`config.mk`:
```
export PLATFORM = ihp-sg13g2
export DESIGN_NAME = time_set_controller
export DESIGN_NICKNAME = d
export VERILOG_FILES = /design/src/rtl/time_set_controller.sv
export SDC_FILE = /design/constraint.sdc
export NUM_CORES = 1
export LEC_CHECK = 0
export BUFFER_PORTS_ARGS = -buffer_cell sg13g2_buf_1
export CORE_AREA = 18 18 81 84
export CTS_CLUSTER_DIAMETER = 80
export CTS_CLUSTER_SIZE = 5
export DETAILED_ROUTE_END_ITERATION = 7
export DIE_AREA = 0 0 99 102
export HOLD_SLACK_MARGIN = 0.05
export PLACE_DENSITY = 0.77
export SLEW_MARGIN = 20
export SYNTH_ARGS = -nofsm -noshare
export SYNTH_HDL_FRONTEND = slang
export SYNTH_SLANG_ARGS = --single-unit
```
`constraint.sdc`:
```
create_clock -name clock -period 1.6 [get_ports clock]
set_input_delay 0.08 -clock clock [delete_from_list [all_inputs] [get_ports clock]]
set_output_delay 0.08 -clock clock [all_outputs]
set_load 0.02 [all_outputs]
```
`src/rtl/time_set_controller.sv`:
```
// Digital clock timekeeping core: runs HH:MM:SS on a 1 Hz tick, or freezes it
// while the MODE button walks through hour/minute/second edit fields.
module time_set_controller #(
    parameter int HOUR_MAX = 23,
    parameter int MIN_MAX  = 59
) (
    input  logic       clock,
    input  logic       rst,
    input  logic       tick,
    input  logic       mode_click,
    input  logic       inc_click,
    output logic [4:0] hours,
    output logic [5:0] minutes,
    output logic [5:0] seconds,
    output logic [1:0] mode,
    output logic       blink
);

    // state    | meaning
    // ST_RUN   | counters advance on tick, inc_click ignored
    // ST_SET_H | time frozen, inc_click steps hours
    // ST_SET_M | time frozen, inc_click steps minutes
    // ST_SET_S | time frozen, inc_click steps seconds
    localparam logic [1:0] ST_RUN   = 2'd0;
    localparam logic [1:0] ST_SET_H = 2'd1;
    localparam logic [1:0] ST_SET_M = 2'd2;
    localparam logic [1:0] ST_SET_S = 2'd3;

    localparam logic [4:0] H_LAST = 5'(HOUR_MAX);
    localparam logic [5:0] M_LAST = 6'(MIN_MAX);

    logic [4:0] hours_q, hours_d;
    logic [5:0] minutes_q, minutes_d;
    logic [5:0] seconds_q, seconds_d;
    logic [1:0] mode_q, mode_d;
    logic       blink_q, blink_d;

    logic       hr_wrap, min_wrap, sec_wrap;
    logic [4:0] hr_inc;
    logic [5:0] min_inc, sec_inc;

    always_comb begin
        // ">=" rather than "==" so an out-of-range field recovers to 0
        hr_wrap  = (hours_q >= H_LAST);
        min_wrap = (minutes_q >= M_LAST);
        sec_wrap = (seconds_q >= M_LAST);
        hr_inc   = hr_wrap  ? 5'd0 : hours_q + 5'd1;
        min_inc  = min_wrap ? 6'd0 : minutes_q + 6'd1;
        sec_inc  = sec_wrap ? 6'd0 : seconds_q + 6'd1;

        hours_d   = hours_q;
        minutes_d = minutes_q;
        seconds_d = seconds_q;
        mode_d    = mode_click ? mode_q + 2'd1 : mode_q;

        case (mode_q)
            ST_RUN: begin
                if (tick) begin
                    seconds_d = sec_inc;
                    if (sec_wrap) begin
                        minutes_d = min_inc;
                        if (min_wrap) hours_d = hr_inc;
                    end
                end
            end
            ST_SET_H: if (inc_click) hours_d   = hr_inc;
            ST_SET_M: if (inc_click) minutes_d = min_inc;
            ST_SET_S: if (inc_click) seconds_d = sec_inc;
            default: ;
        endcase

        if (mode_click || mode_q == ST_RUN) blink_d = 1'b0;
        else if (tick)                      blink_d = ~blink_q;
        else                                blink_d = blink_q;
    end

    always_ff @(posedge clock) begin
        if (rst) begin
            hours_q   <= '0;
            minutes_q <= '0;
            seconds_q <= '0;
            mode_q    <= ST_RUN;
            blink_q   <= 1'b0;
        end else begin
            hours_q   <= hours_d;
            minutes_q <= minutes_d;
            seconds_q <= seconds_d;
            mode_q    <= mode_d;
            blink_q   <= blink_d;
        end
    end

    assign hours   = hours_q;
    assign minutes = minutes_q;
    assign seconds = seconds_q;
    assign mode    = mode_q;
    assign blink   = blink_q;

endmodule

```
`ihp-sg13g2_excerpts/config.mk`:
```
# From ihp-sg13g2/config.mk (excerpt)
# A value set with ?= is a default, which the design's own settings replace.
export DONT_USE_CELLS += \
sg13g2_lgcp_1 \
sg13g2_sighold \
sg13g2_slgcp_1 \
sg13g2_dfrbp_2
export IO_PLACER_V ?= Metal2
export IO_PLACER_H ?= Metal3
export CORE_MARGIN ?= 17.5
export PLACE_DENSITY ?= 0.65
export MIN_ROUTING_LAYER    ?= Metal2
export MAX_ROUTING_LAYER    ?= Metal5
```
`ihp-sg13g2_excerpts/tech.lef`:
```
# From ihp-sg13g2/lef/sg13g2_tech.lef (excerpt)
LAYER Metal1
  TYPE ROUTING ;
  DIRECTION HORIZONTAL ;
  PITCH 0.42 ;
  WIDTH 0.16 ;
END Metal1
LAYER Metal2
  TYPE ROUTING ;
  DIRECTION VERTICAL ;
  PITCH 0.48 ;
  WIDTH 0.20 ;
END Metal2
LAYER Metal3
  TYPE ROUTING ;
  DIRECTION HORIZONTAL ;
  PITCH 0.42 ;
  WIDTH 0.20 ;
END Metal3
LAYER Metal4
  TYPE ROUTING ;
  DIRECTION VERTICAL ;
  PITCH 0.48 ;
  WIDTH 0.20 ;
END Metal4
LAYER Metal5
  TYPE ROUTING ;
  DIRECTION HORIZONTAL ;
  PITCH 0.42 ;
  WIDTH 0.20 ;
END Metal5
# From ihp-sg13g2/lef/sg13g2_stdcell.lef (excerpt)
SITE CoreSite
  CLASS CORE ;
  SIZE 0.48 BY 3.78 ;
END CoreSite
```
`ihp-sg13g2_excerpts/setRC.tcl`:
```
# From ihp-sg13g2/setRC.tcl (excerpt)
# Resistance in kohm and capacitance in pF, per um of wire. Final timing uses extracted values instead.
set_layer_rc -layer Metal2 -resistance 2.53519E-03 -capacitance 1.69121E-04
set_layer_rc -layer Metal3 -resistance 1.54329E-03 -capacitance 1.82832E-04
set_layer_rc -layer Metal4 -resistance 6.31424E-04 -capacitance 1.66454E-04
set_layer_rc -layer Metal5 -resistance 6.84051E-04 -capacitance 8.57431E-05
set_wire_rc -signal -resistance 2.07259E-03 -capacitance 1.73072E-04
set_wire_rc -clock -resistance 2.48603E-03 -capacitance 1.44812E-04
```
`ihp-sg13g2_excerpts/cells.lib`:
```
/* An excerpt, not the whole library; the values are those that the flow read. Cells: for some kinds
   of gate, the type with the most total area after synthesis of run 1. It also covers part of the
   worst setup path after layout of run 1. Delay tables are given for some arcs of that path, cut to
   the rows and columns near its slews and loads. Everything else is left out. */
/* ihp-sg13g2/lib/sg13g2_stdcell_typ_1p20V_25C.lib */
library (sg13g2_stdcell_typ_1p20V_25C) {
  delay_model : table_lookup;
  capacitive_load_unit (1,pf);
  leakage_power_unit : "1pW";
  time_unit : "1ns";
  voltage_unit : "1V";
  nom_temperature : 25;
  nom_voltage : 1.2;
  operating_conditions (sg13g2_stdcell_typ_1p20V_25C) {
    process : 1;
    temperature : 25;
    voltage : 1.2;
  }
  lu_table_template (TIMING_DELAY_7x7ds1) {
    variable_1 : input_net_transition;
    variable_2 : total_output_net_capacitance;
  }
  cell (sg13g2_a21oi_1) {
    area : 9.072;
    cell_leakage_power : 114.477;
    pin (Y) {
      direction : "output";
      function : "!((A1*A2)+B1)";
      timing () {
        related_pin : "A2";
        timing_sense : negative_unate;
        timing_type : combinational;
        cell_rise (TIMING_DELAY_7x7ds1) {
          index_1 ("0.0186, 0.0966");
          index_2 ("0.001, 0.0234, 0.039");
          values ( \
            "0.0549455, 0.186451, 0.276798", \
            "0.0831245, 0.219637, 0.310125" \
          );
        }
      }
    }
    pin (A1) {
      direction : "input";
      capacitance : 0.00301392;
    }
    pin (A2) {
      direction : "input";
      capacitance : 0.00304949;
    }
    pin (B1) {
      direction : "input";
      capacitance : 0.00287829;
    }
  }
  cell (sg13g2_a21oi_2) {
    area : 14.5152;
    pin (Y) {
      direction : "output";
      function : "!((A1*A2)+B1)";
      timing () {
        related_pin : "A1";
        timing_sense : negative_unate;
        timing_type : combinational;
        cell_fall (TIMING_DELAY_7x7ds1) {
          index_1 ("0.0966, 0.174");
          index_2 ("0.001, 0.0468");
          values ( \
            "0.0637239, 0.17566", \
            "0.0806653, 0.212489" \
          );
        }
      }
    }
    pin (A1) {
      direction : "input";
      capacitance : 0.00581304;
    }
    pin (A2) {
      direction : "input";
      capacitance : 0.00608028;
    }
    pin (B1) {
      direction : "input";
      capacitance : 0.00564011;
    }
  }
  cell (sg13g2_buf_1) {
    area : 7.2576;
    pin (X) {
      direction : "output";
      function : "A";
      timing () {
        related_pin : "A";
        timing_sense : positive_unate;
        timing_type : combinational;
        cell_fall (TIMING_DELAY_7x7ds1) {
          index_1 ("0.0186, 0.0966");
          index_2 ("0.0234, 0.039, 0.0648");
          values ( \
            "0.107891, 0.142774, 0.200168", \
            "0.142136, 0.177085, 0.234525" \
          );
        }
      }
    }
    pin (A) {
      direction : "input";
      capacitance : 0.00226339;
    }
  }
  cell (sg13g2_dfrbpq_1) {
    area : 48.9888;
    cell_leakage_power : 510.516;
    pin (Q) {
      direction : "output";
      function : "IQ";
      timing () {
        related_pin : "CLK";
        timing_sense : non_unate;
        timing_type : rising_edge;
        cell_rise (TIMING_DELAY_7x7ds1) {
          index_1 ("0.0186, 0.0966");
          index_2 ("0.001, 0.0234");
          values ( \
            "0.156312, 0.221556", \
            "0.193883, 0.259702" \
          );
        }
      }
    }
    pin (CLK) {
      direction : "input";
      capacitance : 0.00276968;
    }
    pin (D) {
      direction : "input";
      capacitance : 0.00141962;
    }
    pin (RESET_B) {
      direction : "input";
      capacitance : 0.00508666;
    }
    ff (IQ,IQN) {
      clear : "RESET_B'";
      clocked_on : "CLK";
      next_state : "D";
    }
  }
  cell (sg13g2_nand3_1) {
    area : 9.072;
    pin (Y) {
      direction : "output";
      function : "!(A*B*C)";
      timing () {
        related_pin : "C";
        timing_sense : negative_unate;
        timing_type : combinational;
        cell_fall (TIMING_DELAY_7x7ds1) {
          index_1 ("0.0186, 0.0966");
          index_2 ("0.001, 0.0234");
          values ( \
            "0.0571511, 0.192513", \
            "0.0828929, 0.223763" \
          );
        }
      }
    }
    pin (A) {
      direction : "input";
      capacitance : 0.00287977;
    }
    pin (B) {
      direction : "input";
      capacitance : 0.00300949;
    }
    pin (C) {
      direction : "input";
      capacitance : 0.00297917;
    }
  }
  cell (sg13g2_nor2_1) {
    area : 7.2576;
    cell_leakage_power : 82.9235;
    pin (Y) {
      direction : "output";
      function : "!(A+B)";
    }
    pin (A) {
      direction : "input";
      capacitance : 0.00304068;
    }
    pin (B) {
      direction : "input";
      capacitance : 0.00291906;
    }
  }
  cell (sg13g2_nor4_2) {
    area : 21.7728;
    pin (Y) {
      direction : "output";
      function : "!(A+B+C+D)";
      timing () {
        related_pin : "C";
        timing_sense : negative_unate;
        timing_type : combinational;
        cell_rise (TIMING_DELAY_7x7ds1) {
          index_1 ("0.174, 0.3294");
          index_2 ("0.001, 0.0468");
          values ( \
            "0.13108, 0.416917", \
            "0.153907, 0.466131" \
          );
        }
      }
    }
    pin (A) {
      direction : "input";
      capacitance : 0.00575888;
    }
    pin (B) {
      direction : "input";
      capacitance : 0.00571716;
    }
    pin (C) {
      direction : "input";
      capacitance : 0.00567206;
    }
    pin (D) {
      direction : "input";
      capacitance : 0.00553397;
    }
  }
  cell (sg13g2_or4_1) {
    area : 14.5152;
    pin (X) {
      direction : "output";
      function : "(A+B+C+D)";
      timing () {
        related_pin : "C";
        timing_sense : positive_unate;
        timing_type : combinational;
        cell_fall (TIMING_DELAY_7x7ds1) {
          index_1 ("0.0186, 0.0966, 0.174");
          index_2 ("0.001, 0.0234");
          values ( \
            "0.166238, 0.252877", \
            "0.191865, 0.279143", \
            "0.213231, 0.301363" \
          );
        }
      }
    }
    pin (A) {
      direction : "input";
      capacitance : 0.00258785;
    }
    pin (B) {
      direction : "input";
      capacitance : 0.00249715;
    }
    pin (C) {
      direction : "input";
      capacitance : 0.00246439;
    }
    pin (D) {
      direction : "input";
      capacitance : 0.00238229;
    }
  }
}
```
Word level (Yosys, flattened, before mapping)

Cells that the tools add are included.

Register bits after elaboration: 20
Logic and storage cells: 46
Output and inout port bits: 20

Reductions and logical operators: 9
Order comparisons: 3
Bitwise operators: 1
$add $sub $neg: 4
Mux-type cells: 15
Equality and inequality tests: 9

Operators with widths:

| cell                                                      | count |
|---|---|
| two-way mux 6 bit                                         | 7 |
| two-way mux 5 bit                                         | 5 |
| one-hot mux 6 bit (2 select lines)                        | 2 |
| adder 6 x 1 -> 6 bit (second input constant)              | 2 |
| greater-or-equal comparator 6 bit (second input constant) | 2 |
| != test 2 bit (second input constant)                     | 6 |
| one-hot mux 5 bit (2 select lines)                        | 1 |
| nonzero test 2 bit                                        | 3 |
| adder 5 x 1 -> 5 bit (second input constant)              | 1 |
| greater-or-equal comparator 5 bit (second input constant) | 1 |
| AND reduction 5 bit                                       | 1 |
| == test 2 bit (second input constant)                     | 2 |
| AND reduction 4 bit                                       | 1 |
| AND reduction 3 bit                                       | 1 |
| adder 2 x 1 -> 2 bit (second input constant)              | 1 |
| == test 2 x 1 -> 1 bit (second input constant)            | 1 |
| logical NOT 2 bit                                         | 1 |
| OR reduction 2 bit                                        | 1 |
| logical OR 1 bit                                          | 1 |
| NOT 1 bit                                                 | 1 |

Longest topological paths before layout

Gate-level depths: netlist of run 1.

Word-level depth: 6
Depth in mapped cells: 6
Depth with buffers taken out: 5

Worst setup path before layout of run 1

No wires, ideal clock.

Path kind: register -> register
Start point: reg minutes_q[4] (netlist: minutes[4])
End point: reg hours_q[2] (netlist: hours[2])
Setup slack: 493 ps
Path buffers: 0
Period minus slack after synthesis: 1,107 ps
Data arrival time: 984 ps
Setup time: 123 ps
Stages on the path, launching flop included: 6
Data required time: 1,477 ps
Path through: dfrbpq_1 -> nand3_1 -> nor4_2 -> a21oi_2 -> or4_1 -> a21oi_1

Cells in the longest elaborated chain, start to end: 3

Ends and longest elaborated chain:

| what                                 | RTL line | text |
|---|---|---|
| from (decl)                          | 33       | `logic [5:0] minutes_q, minutes_d;` |
| from (signal assigned)               | 86       | `minutes_q <= minutes_d;` |
| greater-or-equal comparator 6 bit    | 45       | `min_wrap = (minutes_q >= M_LAST);` |
| != test 2 bit (no source line)       | n/a      |  |
| AND reduction 5 bit (no source line) | n/a      |  |
| to (signal assigned)                 | 85       | `hours_q <= hours_d;` |
| to (decl)                            | 32       | `logic [4:0] hours_q, hours_d;` |

Every way passes these cells.
A chain may end at the register's enable or synchronous reset.

Worst setup path in the final report of run 1

Start point: reg minutes_q[4] (netlist: minutes[4])
End point: reg hours_q[1] (netlist: hours[1])

The elaborated chain is that of the path after synthesis.

The excerpt's cells in the synthesized netlist of run 1

Cells by type:

| library cell     | count | area (µm²) |
|---|---|---|
| dfrbpq_1         | 20    | 979.8 |
| a21oi_1          | 15    | 136.1 |
| nor2_1           | 18    | 130.6 |
| or4_1            | 4     | 58.1 |
| nand3_1          | 6     | 54.4 |
| a21oi_2          | 2     | 29.0 |
| nor4_2           | 1     | 21.8 |
| buf_1            | 1     | 7.3 |
| other types (20) | 61    | 582.4 |
| all cells        | 128   | 1,999.4 |

Worst setup path after layout of run 1, arc by arc

Loads are pin plus wire capacitance. Wire resistance can move a delay away from a plain table lookup.

Path kind: register -> register
Launch clock arrival: 0.1822 ns

Arc by arc:

| library cell | arc      | transitions  | wire delay to the input (ns) | input slew (ns) | fanout | load (pF) | arc delay (ns) |
|---|---|---|---|---|---|---|---|
| dfrbpq_1     | CLK to Q | rise to rise | 0.0000                       | 0.0506          | 5      | 0.0219    | 0.2325 |
| nand3_1      | C to Y   | rise to fall | 0.0003                       | 0.0959          | 4      | 0.0198    | 0.2009 |
| nor4_2       | C to Y   | fall to rise | 0.0002                       | 0.1846          | 1      | 0.0086    | 0.1804 |
| a21oi_2      | A1 to Y  | rise to fall | 0.0001                       | 0.1455          | 2      | 0.0073    | 0.0914 |
| buf_1        | A to X   | fall to fall | 0.0001                       | 0.0609          | 8      | 0.0310    | 0.1430 |
| or4_1        | C to X   | fall to fall | 0.0001                       | 0.1017          | 1      | 0.0062    | 0.2135 |
| a21oi_1      | A2 to Y  | fall to rise | 0.0000                       | 0.0507          | 1      | 0.0038    | 0.0834 |

Data arrival time: 1.3283 ns
Data required time: 1.6654 ns
Setup slack: 0.3371 ns

==> results of run 1 <==
==> power breakdown <==
| part | switching (µW) | total (µW) | internal, µW |
|---|---|---|---|
| Combinational | 49.4 | 74.2 | 24.8 |
| Sequential | 14.1 | 707 | 693 |
| Clock | 100 | 162 | 62.1 |
==> cell type report <==
| type | count | share of cell area, % |
|---|---|---|
| Clock buffer | 5 | 1.91 |
| Tie cell | 20 | 6.13 |
| Multi-Input combinational cell | 97 | 40.2 |
| Inverter | 8 | 1.84 |
| Timing Repair Buffer | 28 | 8.58 |
| Sequential cell | 20 | 41.3 |
==> registers in the layout (all words and copies together), names as in the netlist <==
register	count
blink	1
hours	5
minutes	6
mode	2
seconds	6
==> placed cells by master, fill, tap and decap left out, types with 5 or more instances in the layout <==
master and n:
o21ai_1 8, nand3_1 6, tiehi 20, and2_1 6, a21oi_1 15, buf_2 5, buf_1 28, dfrbpq_1 20
nor2_1 18, nand2_1 11, inv_1 8
==> stage by stage <==
stage          hold slack (ns)  instance area [µm²]  instances
2_1_floorplan            0.133                 2140        147
3_3_place_gp             0.241                 2320        173
3_5_place_dp             0.261                 2320        173
4_1_cts                 0.0560                 2370        178
5_1_grt                 0.0587                 2370        178
6_report                0.0644                 2370        178
==> worst max-delay path, delay by kind of cell, from the launching register on <==
| kind | cells | cell delay, ns |
|---|---|---|
| and+or+nand+nor | 3 | 0.59 |
| DFF | 1 | 0.23 |
| buffers and inverters | 1 | 0.14 |
| AOI/OAI and AO/OA | 2 | 0.17 |
==> path summary, 6_finish.rpt <==
path                                         startpoint  slack (ns)                       to  cells past startpoint
worst max-delay path            minutes[4]$_SDFFE_PP0P_        0.34    hours[1]$_SDFFE_PP0P_                      6
worst min-delay path                         mode_click        0.06       blink$_SDFFE_PP0P_                      2
worst max register to register  minutes[4]$_SDFFE_PP0P_        0.34    hours[1]$_SDFFE_PP0P_                      6
worst min register to register  seconds[5]$_SDFFE_PP0P_        0.31  seconds[5]$_SDFFE_PP0P_                      2
==> metal layers <==
| metal | global-route usage [%] | wire length [µm] |
|---|---|---|
| Metal5 | 0 | 0 |
| Metal3 | 7.88 | 1380 |
| Metal4 | 0 | 60 |
| Metal2 | 14.2 | 1980 |
==> kinds of logic (layout without fill, tap and decap cells) <==
family / count (synthesis) / in the layout / synth area share (%)
AOI/OAI and AO/OA: 31 / 31 / 15.7
xor gates and xnor gates: 7 / 7 / 5.08
buffers and inverters: 10 / 41 / 2.99
DFF: 20 / 20 / 49.0
other: 1 / 20 / 0.363
and+or+nand+nor: 59 / 59 / 26.9
==> flow_summary.json, run 1 <==
{
  "cts_hold_buf": 0,
  "peakVddDrop_uv": 2920,
  "worst_clock_skew_ns": 0.00798,
  "setup_viol": 0,
  "num_vias": 960,
  "fin_nets": 185,
  "drc_errors": 0,
  "ant_nets": 0,
  "fmax_mhz": 792,
  "cp_data_arrival_time_ns": 1.33,
  "synth-seq-area-share_pct": 49.0,
  "dr.pass1.iters": 4,
  "ys_seq_elements": 20,
  "pre_cts_slack_ns": 0.336,
  "die_x_um": 99,
  "total_power_uw": 943,
  "synth_top_area_share_pct": 49.0,
  "grt_first_pass_wirelength_um": 5950,
  "cts_resized": 0,
  "grt_overflow_total": 0,
  "grt_pass1_vias": 983,
  "min_path_type": "primary input to register",
  "core_area_um2": 4010,
  "drive_gt1_share_pct": 5.62,
  "synth-main-ff-cell": "dfrbpq_1",
  "nWellTaps": 0,
  "track_usage_pct": 5.35,
  "crit_type": "register to register",
  "setup_slack_ns": 0.337,
  "syn_to_final_growth_pct": 18.5,
  "io_buffer_count": 24,
  "post-dp-hpwl_um": 2780,
  "die_h_um": 102,
  "netlist_area_um2": 2000,
  "ff_latch_area_um2": 980,
  "htree_levels": 2,
  "antenna_found_initial": 0,
  "clock_path_buffers": 2,
  "critical_path.slowest_cell": "dfrbpq_1",
  "cts_setup_buffers": 0,
  "cts-root-buf": "buf_2",
  "fin_util_pct": 59.1,
  "rsz0062_at_grt": "false",
  "yosysTopAreaCell": "dfrbpq_1",
  "synth_common_cells": "20 x dfrbpq_1, 18 x nor2_1, 15 x a21oi_1",
  "final-hold-violation-count": 0,
  "drv_cap": 0,
  "relSlewSlack_pct": 86.6,
  "drt_iter0_drc": 102,
  "cpPeakStageDelay_ns": 0.23,
  "grt_max_degree": 9,
  "post_drt_wl_per_cell_um": 19.3,
  "worstSkewPairLatency_ns": 0.19,
  "yosys-top-cells-area": "dfrbpq_1 49%, a21oi_1 6.8%, nor2_1 6.5%",
  "multiInputGateArea_um2": 953,
  "path_cells": "nand3_1, nor4_2, a21oi_2, buf_1, or4_1, a21oi_1",
  "status": "finished clean",
  "slew_violations": 0,
  "crit_required_ns": 1.67,
  "drt_wl_total_um": 3430,
  "power.density_nw_per_um2": 398,
  "cts.sinks": 20,
  "synthDistinctLibCells": 28,
  "antennaDiodeCount": 0,
  "p_leak_uw": 0.108,
  "cts_tree": "built",
  "worstPathMaxFanout": 8,
  "gp_congestion": 0.505,
  "synth_most_common_cell": "dfrbpq_1",
  "min_period_ns": 1.26,
  "drv_fanout": 0,
  "die_area_um2": 10100,
  "cp-end-kind": "register",
  "io_pins": 25,
  "start_util_pct": 49.9,
  "finalCritPeriodShare_pct": 78.9,
  "avgSynthCellArea_um2": 15.6,
  "vias_per_cell": 5.39,
  "ys_warn_count": 1,
  "clk_pin_slew_ns": 0.06,
  "tns_ns": 0,
  "worstMarginPinSlew_ns": 0.335,
  "std_cell_rows": 17,
  "cts_made_buffers": 5,
  "startpoint_type": "register",
  "fillers": 228,
  "syn_inst": 128
}
(Power assumes the default switching activity.)
==> run 2, diff against run 1 <==
--- a/config.mk
+++ b/config.mk
@@ -5,12 +5,12 @@
 export SDC_FILE = /design/constraint.sdc
 export NUM_CORES = 1
 export LEC_CHECK = 0
+export ABC_AREA = 1
 export BUFFER_PORTS_ARGS = -buffer_cell sg13g2_buf_1
-export CORE_AREA = 18 18 81 84
+export CORE_UTILIZATION = 49
 export CTS_CLUSTER_DIAMETER = 80
 export CTS_CLUSTER_SIZE = 5
 export DETAILED_ROUTE_END_ITERATION = 7
-export DIE_AREA = 0 0 99 102
 export HOLD_SLACK_MARGIN = 0.05
 export PLACE_DENSITY = 0.77
 export SLEW_MARGIN = 20
==> constraint.sdc (replaced) <==
create_clock -name clock -period 1.1 [get_ports clock]
set_input_delay 0.055 -clock clock [delete_from_list [all_inputs] [get_ports clock]]
set_output_delay 0.055 -clock clock [all_outputs]
set_load 0.02 [all_outputs]
==> run 2 against run 1 <==
Effect of this change:
- sequential cell count unchanged
- sequential power up 47%
- clock skew down 0.0052 ns
- die area down 1.4%
- routed wire length down 5.1%
- register-to-register slack worse by 0.22 ns
- combinational power up 110%
- global-route usage down 0.12 points
- worst setup slack worse by 0.22 ns
- highest routed layer is now Metal5
==> flow_summary.json, run 2 <==
{
  "drc_errors": 0,
  "vias_per_cell": 5.02,
  "worst_clock_skew_ns": 0.00279,
  "tns_ns": 0,
  "dr_wl_metal4_um": 100,
  "crit_cells": 8,
  "p_leak_uw": 0.0957,
  "crit_required_ns": 1.17,
  "critical_path.slowest_cell": "dfrbpq_1",
  "post_drt_wl_per_cell_um": 16.7,
  "p_clk_share_pct": 16.5,
  "relSlewSlack_pct": 92.7,
  "post-dp-hpwl_um": 2620,
  "synth-main-ff-cell": "dfrbpq_1",
  "synth_most_common_cell": "nand2_1",
  "synthDistinctLibCells": 25,
  "gp_congestion": 0.495,
  "synth_common_cells": "26 x nand2_1, 20 x dfrbpq_1, 18 x nor2_1",
  "syn_inst": 144,
  "crit_buf_inv": 1,
  "reg2reg_slack_ns": 0.12,
  "synth-seq-area-share_pct": 47.6,
  "cts-root-buf": "buf_2",
  "clk_pin_slew_ns": 0.06,
  "cts.sinks": 20,
  "nWellTaps": 0,
  "drv_cap": 0,
  "core_area_um2": 3890,
  "power.density_nw_per_um2": 581,
  "ys_warn_count": 1,
  "min_period_ns": 0.980,
  "setup_viol": 0,
  "worstSkewPairLatency_ns": 0.19,
  "cts_made_buffers": 5,
  "drt_wl_total_um": 3250,
  "start_util_pct": 52.9,
  "netlist_area_um2": 2060,
  "io_buffer_count": 24,
  "drt-metal2-wl_um": 1620,
  "finalInstanceArea_um2": 2460,
  "peakVddDrop_uv": 4140,
  "grt_max_degree": 8,
  "antenna_found_initial": 0,
  "power.switching_uw": 266,
  "p_int_uw": 1160,
  "drive_gt1_share_pct": 10.8,
  "yosys-top-cells-area": "dfrbpq_1 48%, nand2_1 9.2%, nor2_1 6.3%",
  "num_vias": 978,
  "synth_top_area_share_pct": 47.6,
  "seqPwrFrac_pct": 72.7,
  "reg2reg_depth": 8,
  "cp_data_arrival_time_ns": 1.05,
  "critPathTopFamily": "simple AND/OR/NAND/NOR gates",
  "worstPathMaxFanout": 6,
  "cts_tree": "built",
  "dpl-instance-area_um2": 2370,
  "fillers": 213,
  "min_path_type": "primary input to register",
  "pwr-share-comb_pct": 10.8,
  "cpPeakStageDelay_ns": 0.24,
  "r2r-start": "minutes[1]$_SDFFE_PP0P_",
  "startpoint_type": "register",
  "slew_violations": 0,
  "die_h_um": 99.8,
  "final-hold-violation-count": 0,
  "hold_start": "tick",
  "holdWs_ns": 0.0787,
  "swShare_pct": 18.6,
  "avgSynthCellArea_um2": 14.3,
  "io_pins": 25,
  "endpoint": "hours[3]$_SDFFE_PP0P_",
  "grt_first_pass_wirelength_um": 5660,
  "final_cell_mix": "26 x nand2_1, 26 x buf_1, 20 x tiehi, 19 x dfrbpq_1, 18 x nor2_1",
  "pre_cts_slack_ns": 0.137,
  "rsz0062_at_grt": "false",
  "antennaDiodeCount": 0,
  "total_power_uw": 1430,
  "die_x_um": 99.8,
  "htree_levels": 2,
  "clock_path_buffers": 2,
  "std_cell_rows": 16,
  "path_cells": "nand2_1, nand2b_1, nand2_1, a21oi_2, nand2_2, inv_2, nor2_1, nor2_1",
  "cp-end-kind": "register",
  "fin_nets": 202,
  "setup_slack_ns": 0.120,
  "crit_type": "register to register",
  "worstMarginPinSlew_ns": 0.184,
  "dr.pass1.iters": 4,
  "status": "finished clean",
  "ant_nets": 0,
  "die_area_um2": 9960,
  "yosysTopAreaCell": "dfrbpq_1",
  "drv_fanout": 0,
  "fmax_mhz": 1020,
  "r2r-end": "hours[3]$_SDFFE_PP0P_",
  "ys_seq_elements": 20,
  "track_usage_pct": 5.23,
  "syn_to_final_growth_pct": 19.4,
  "crit_start": "minutes[1]$_SDFFE_PP0P_",
  "drt_iter0_drc": 17,
  "grt_pass1_vias": 1022,
  "wl_metal3_um": 1520,
  "grt_overflow_total": 0,
  "finalCritPeriodShare_pct": 89.0
}
[run 2: power groups by stage]
| stage | Clock [µW] | Combinational, µW | Sequential, µW |
|---|---|---|---|
| 3_5_place_dp | 0 | 148 | 1050 |
| 3_3_place_gp | 0 | 147 | 1050 |
| 6_report | 236 | 154 | 1040 |
| 4_1_cts | 248 | 153 | 1040 |
| 2_1_floorplan | 0 | 93.7 | 1070 |
| 5_1_grt | 279 | 174 | 1040 |
[run 2: cell type report]
| class | instances | area (µm²) | area share, % |
|---|---|---|---|
| Multi-Input combinational cell | 106 | 973 | 39.6 |
| Tie cell | 20 | 145 | 5.91 |
| Sequential cell | 20 | 982 | 40.0 |
| Inverter | 16 | 90.7 | 3.69 |
| Clock buffer | 5 | 45.4 | 1.85 |
| Timing Repair Buffer | 28 | 221 | 9.01 |
[run 2: metrics by stage]
stage	std cells	util [%]
2_1_floorplan	163	-
3_3_place_gp	187	60.9
3_5_place_dp	187	60.9
4_1_cts	194	62.9
5_1_grt	195	63.2
6_report	195	63.2
[run 2: worst register-to-register path: stages (launching register included)]
cell,delay (ns)
dfrbpq_1,0.24
nand2_1,0.08
nand2b_1,0.06
nand2_1,0.10
a21oi_2,0.14
nand2_2,0.09
inv_2,0.05
nor2_1,0.03
nor2_1,0.06
[run 2: metal layers]
layer   track usage [%]  vias up  share of wire [%]
Metal3             8.74       18                 47
Metal1                -      559                  -
Metal2             12.5      399                 50
Metal4            0.150        2                3.1
Metal5                0        -               0.43
[run 2: what timing repair did]
| action | CTS | global route |
|---|---|---|
| endpoints found under the hold margin | 3 | 0 |
| resized for setup | 0 | 1 |
| hold buffers | 2 | 0 |
| setup buffers | 0 | 1 |
| endpoints found under the setup margin | 0 | 1 |
[run 2: how the worst min path moves through the flow]
stage,slack (ns),end,cells after the start
finish,0.08,blink$_SDFFE_PP0P_,3
global route,0.08,blink$_SDFFE_PP0P_,3
CTS,0.07,blink$_SDFFE_PP0P_,3
detailed placement,0.22,blink$_SDFFE_PP0P_,2
global placement,0.21,blink$_SDFFE_PP0P_,2
floorplan,0.12,blink$_SDFFE_PP0P_,1
[run 2: cell families after synthesis]
group / after synthesis / share of synthesized area [%]
and+or+nand+nor: 77 / 31.8
AOI/OAI and AO/OA: 22 / 10.5
DFF: 20 / 47.6
buffers and inverters: 17 / 4.76
xor gates and xnor gates: 7 / 4.94
other: 1 / 0.353
==> run 3, diff against run 2 <==
==> constraint.sdc (replaced) <==
create_clock -name clock -period 0.9 [get_ports clock]
set_input_delay 0.045 -clock clock [delete_from_list [all_inputs] [get_ports clock]]
set_output_delay 0.045 -clock clock [all_outputs]
set_load 0.02 [all_outputs]
==> run 3 against run 2 <==
Effect of this change:
- the run now ends with setup timing unresolved
- clock power up 43%
- sequential share of layout area shrank 4.9 points
- count of clock-buffer cells in the layout increased by 2
- critical path depth fell by 1
- first-iteration DRC count grew to 6.1 times the previous value
- largest power group unchanged
- global-route usage grew 1.1 points
- power grew 31%
- combinational power is 69% higher
- sequential power grew 22%
- routed wire length rose by 29%
- die area stayed put
==> flow_summary.json, run 3 (synthesis results as in run 2) <==
{
  "cts.sinks": 20,
  "wl_metal3_um": 1740,
  "io_buffer_count": 24,
  "htree_levels": 2,
  "highest_layer": "Metal5",
  "reg2reg_depth": 7,
  "die_x_um": 99.8,
  "antenna_found_initial": 0,
  "rsz0062_at_grt": "true",
  "antennaDiodeCount": 0,
  "fillers": 193,
  "syn_to_final_growth_pct": 39.5,
  "fin_nets": 238,
  "cts-root-buf": "buf_2",
  "io_pins": 25,
  "multiInputGateArea_um2": 1090,
  "pre_cts_slack_ns": -0.0215,
  "drt-metal2-wl_um": 2210,
  "total_power_uw": 1870,
  "r2r-end": "minutes[0]$_SDFFE_PP0P_",
  "setup_slack_ns": -0.0391,
  "whs_path_depth": 2,
  "grt_first_pass_wirelength_um": 6880,
  "fmax_mhz": 1060,
  "drt_wl_total_um": 4200,
  "cp_data_arrival_time_ns": 1.04,
  "hold_start": "rst",
  "holdWs_ns": 0.0811,
  "worst_clock_skew_ns": 0.0218,
  "cts_tree": "built",
  "die_area_um2": 9960,
  "setup_viol": 10,
  "drc_errors": 0,
  "grt_max_degree": 8,
  "post_drt_wl_per_cell_um": 18.0,
  "min_period_ns": 0.939,
  "peakVddDrop_uv": 6130,
  "num_vias": 1194,
  "slew_violations": 0,
  "die_h_um": 99.8,
  "power.density_nw_per_um2": 651,
  "p_leak_uw": 0.0775,
  "final_cell_mix": "63 x buf_1, 20 x tiehi, 18 x nand2_1, 14 x nand2_2, 14 x dfrbpq_2",
  "startpoint_type": "register",
  "worstSkewPairLatency_ns": 0.21,
  "gp_congestion": 0.495,
  "drv_fanout": 0,
  "ant_nets": 0,
  "grt_overflow_total": 0,
  "min_path_type": "primary input to register",
  "r2r-start": "seconds[5]$_SDFFE_PP0P_",
  "nWellTaps": 0,
  "drive_gt1_share_pct": 27.9,
  "drt_iter0_drc": 104,
  "grt_pass1_vias": 1231,
  "final-hold-violation-count": 0,
  "dr_wl_metal4_um": 227,
  "relSlewSlack_pct": 93.2,
  "post-dp-hpwl_um": 2930,
  "start_util_pct": 52.9,
  "clock_path_buffers": 2,
  "track_usage_pct": 6.30,
  "layout_commonest_cell": "buf_1",
  "cts_made_buffers": 5,
  "crit_required_ns": 1.00,
  "vias_per_cell": 5.12,
  "worstMarginPinSlew_ns": 0.170,
  "core_area_um2": 3890,
  "violations": "setup timing",
  "reg2reg_slack_ns": -0.04,
  "worstPathMaxFanout": 7,
  "finalCritPeriodShare_pct": 104,
  "crit_type": "register to register",
  "clk_pin_slew_ns": 0.08,
  "drv_cap": 0,
  "hold_path_end": "mode[0]$_SDFFE_PP0P_",
  "std_cell_rows": 16,
  "status": "finished, violations left",
  "ff_latch_area_um2": 1010,
  "dr.pass1.iters": 4,
  "cp-end-kind": "register"
}
==> run 3: cell count changes in the layout (fill, tap and decap cells not counted), moves of 10 or more <==
cell      delta
dfrbpq_1    -13
buf_1       +37
nor2_2      +10
dfrbpq_2    +13
nor2_1      -10
==> run 3: worst max-delay path, cell delays in order (launching register included) <==
cell and delay, ns:
dfrbpq_2 0.21, inv_1 0.04, nor2_2 0.06, nand3_1 0.14
nand2_2 0.11, nand2b_2 0.11, xnor2_1 0.13, nor2_2 0.05
==> run 3: where the power goes <==
group,total [µW],internal (µW),switching [µW]
logic,261,104,157
clock network,337,136,201
registers,1270,1250,23.5
total,1870,1490,382
==> run 3: layer usage <==
layer / up-vias / GRT usage, %
Metal5: - / 0
Metal1: 634 / -
Metal4: 4 / 0.701
Metal2: 514 / 15.6
Metal3: 42 / 9.69
==> run 3: how the worst max path moves through the flow <==
stage,startpoint,endpoint,slack (ns),depth (start not counted)
final,seconds[5]$_SDFFE_PP0P_,minutes[0]$_SDFFE_PP0P_,-0.04,7
after global routing,seconds[0]$_SDFFE_PP0P_,minutes[3]$_SDFFE_PP0P_,-0.11,7
after CTS,seconds[1]$_SDFFE_PP0P_,minutes[0]$_SDFFE_PP0P_,-0.009,7
after detailed placement,seconds[4]$_SDFFE_PP0P_,minutes[0]$_SDFFE_PP0P_,-0.02,7
after global placement,seconds[4]$_SDFFE_PP0P_,minutes[0]$_SDFFE_PP0P_,-0.006,7
after floorplan,minutes[4]$_SDFFE_PP0P_,hours[0]$_SDFFE_PP0P_,0.002,8
==> run 3: final cells by class <==
| cell class | count | share of cell area, % |
|---|---|---|
| multi-input combinational | 106 | 37.8 |
| sequential | 20 | 35.0 |
| timing repair buffer | 64 | 16.6 |
| tie | 20 | 5.06 |
| inverter | 16 | 3.41 |
| clock buffer | 7 | 2.09 |
==> run 3: what timing repair did <==
action	4_1_cts	5_1_grt
gates resized for setup	6	30
hold buffers	1	0
pin swaps	8	15
setup endpoints to repair	13	17
hold endpoints to repair	1	0
setup buffers	12	12
==> run 3: stage by stage <==
| stage | TNS [ns] | area, µm² | cells | utilization [%] |
|---|---|---|---|---|
| floorplan | 0 | 2210 | 163 | - |
| global placement | -0.00551 | 2490 | 202 | 64.1 |
| global route | -1.22 | 2870 | 233 | 73.8 |
| finish | -0.197 | 2870 | 233 | 73.8 |
| detailed placement | -0.0423 | 2490 | 202 | 64.1 |
| CTS | -0.0194 | 2680 | 222 | 68.9 |
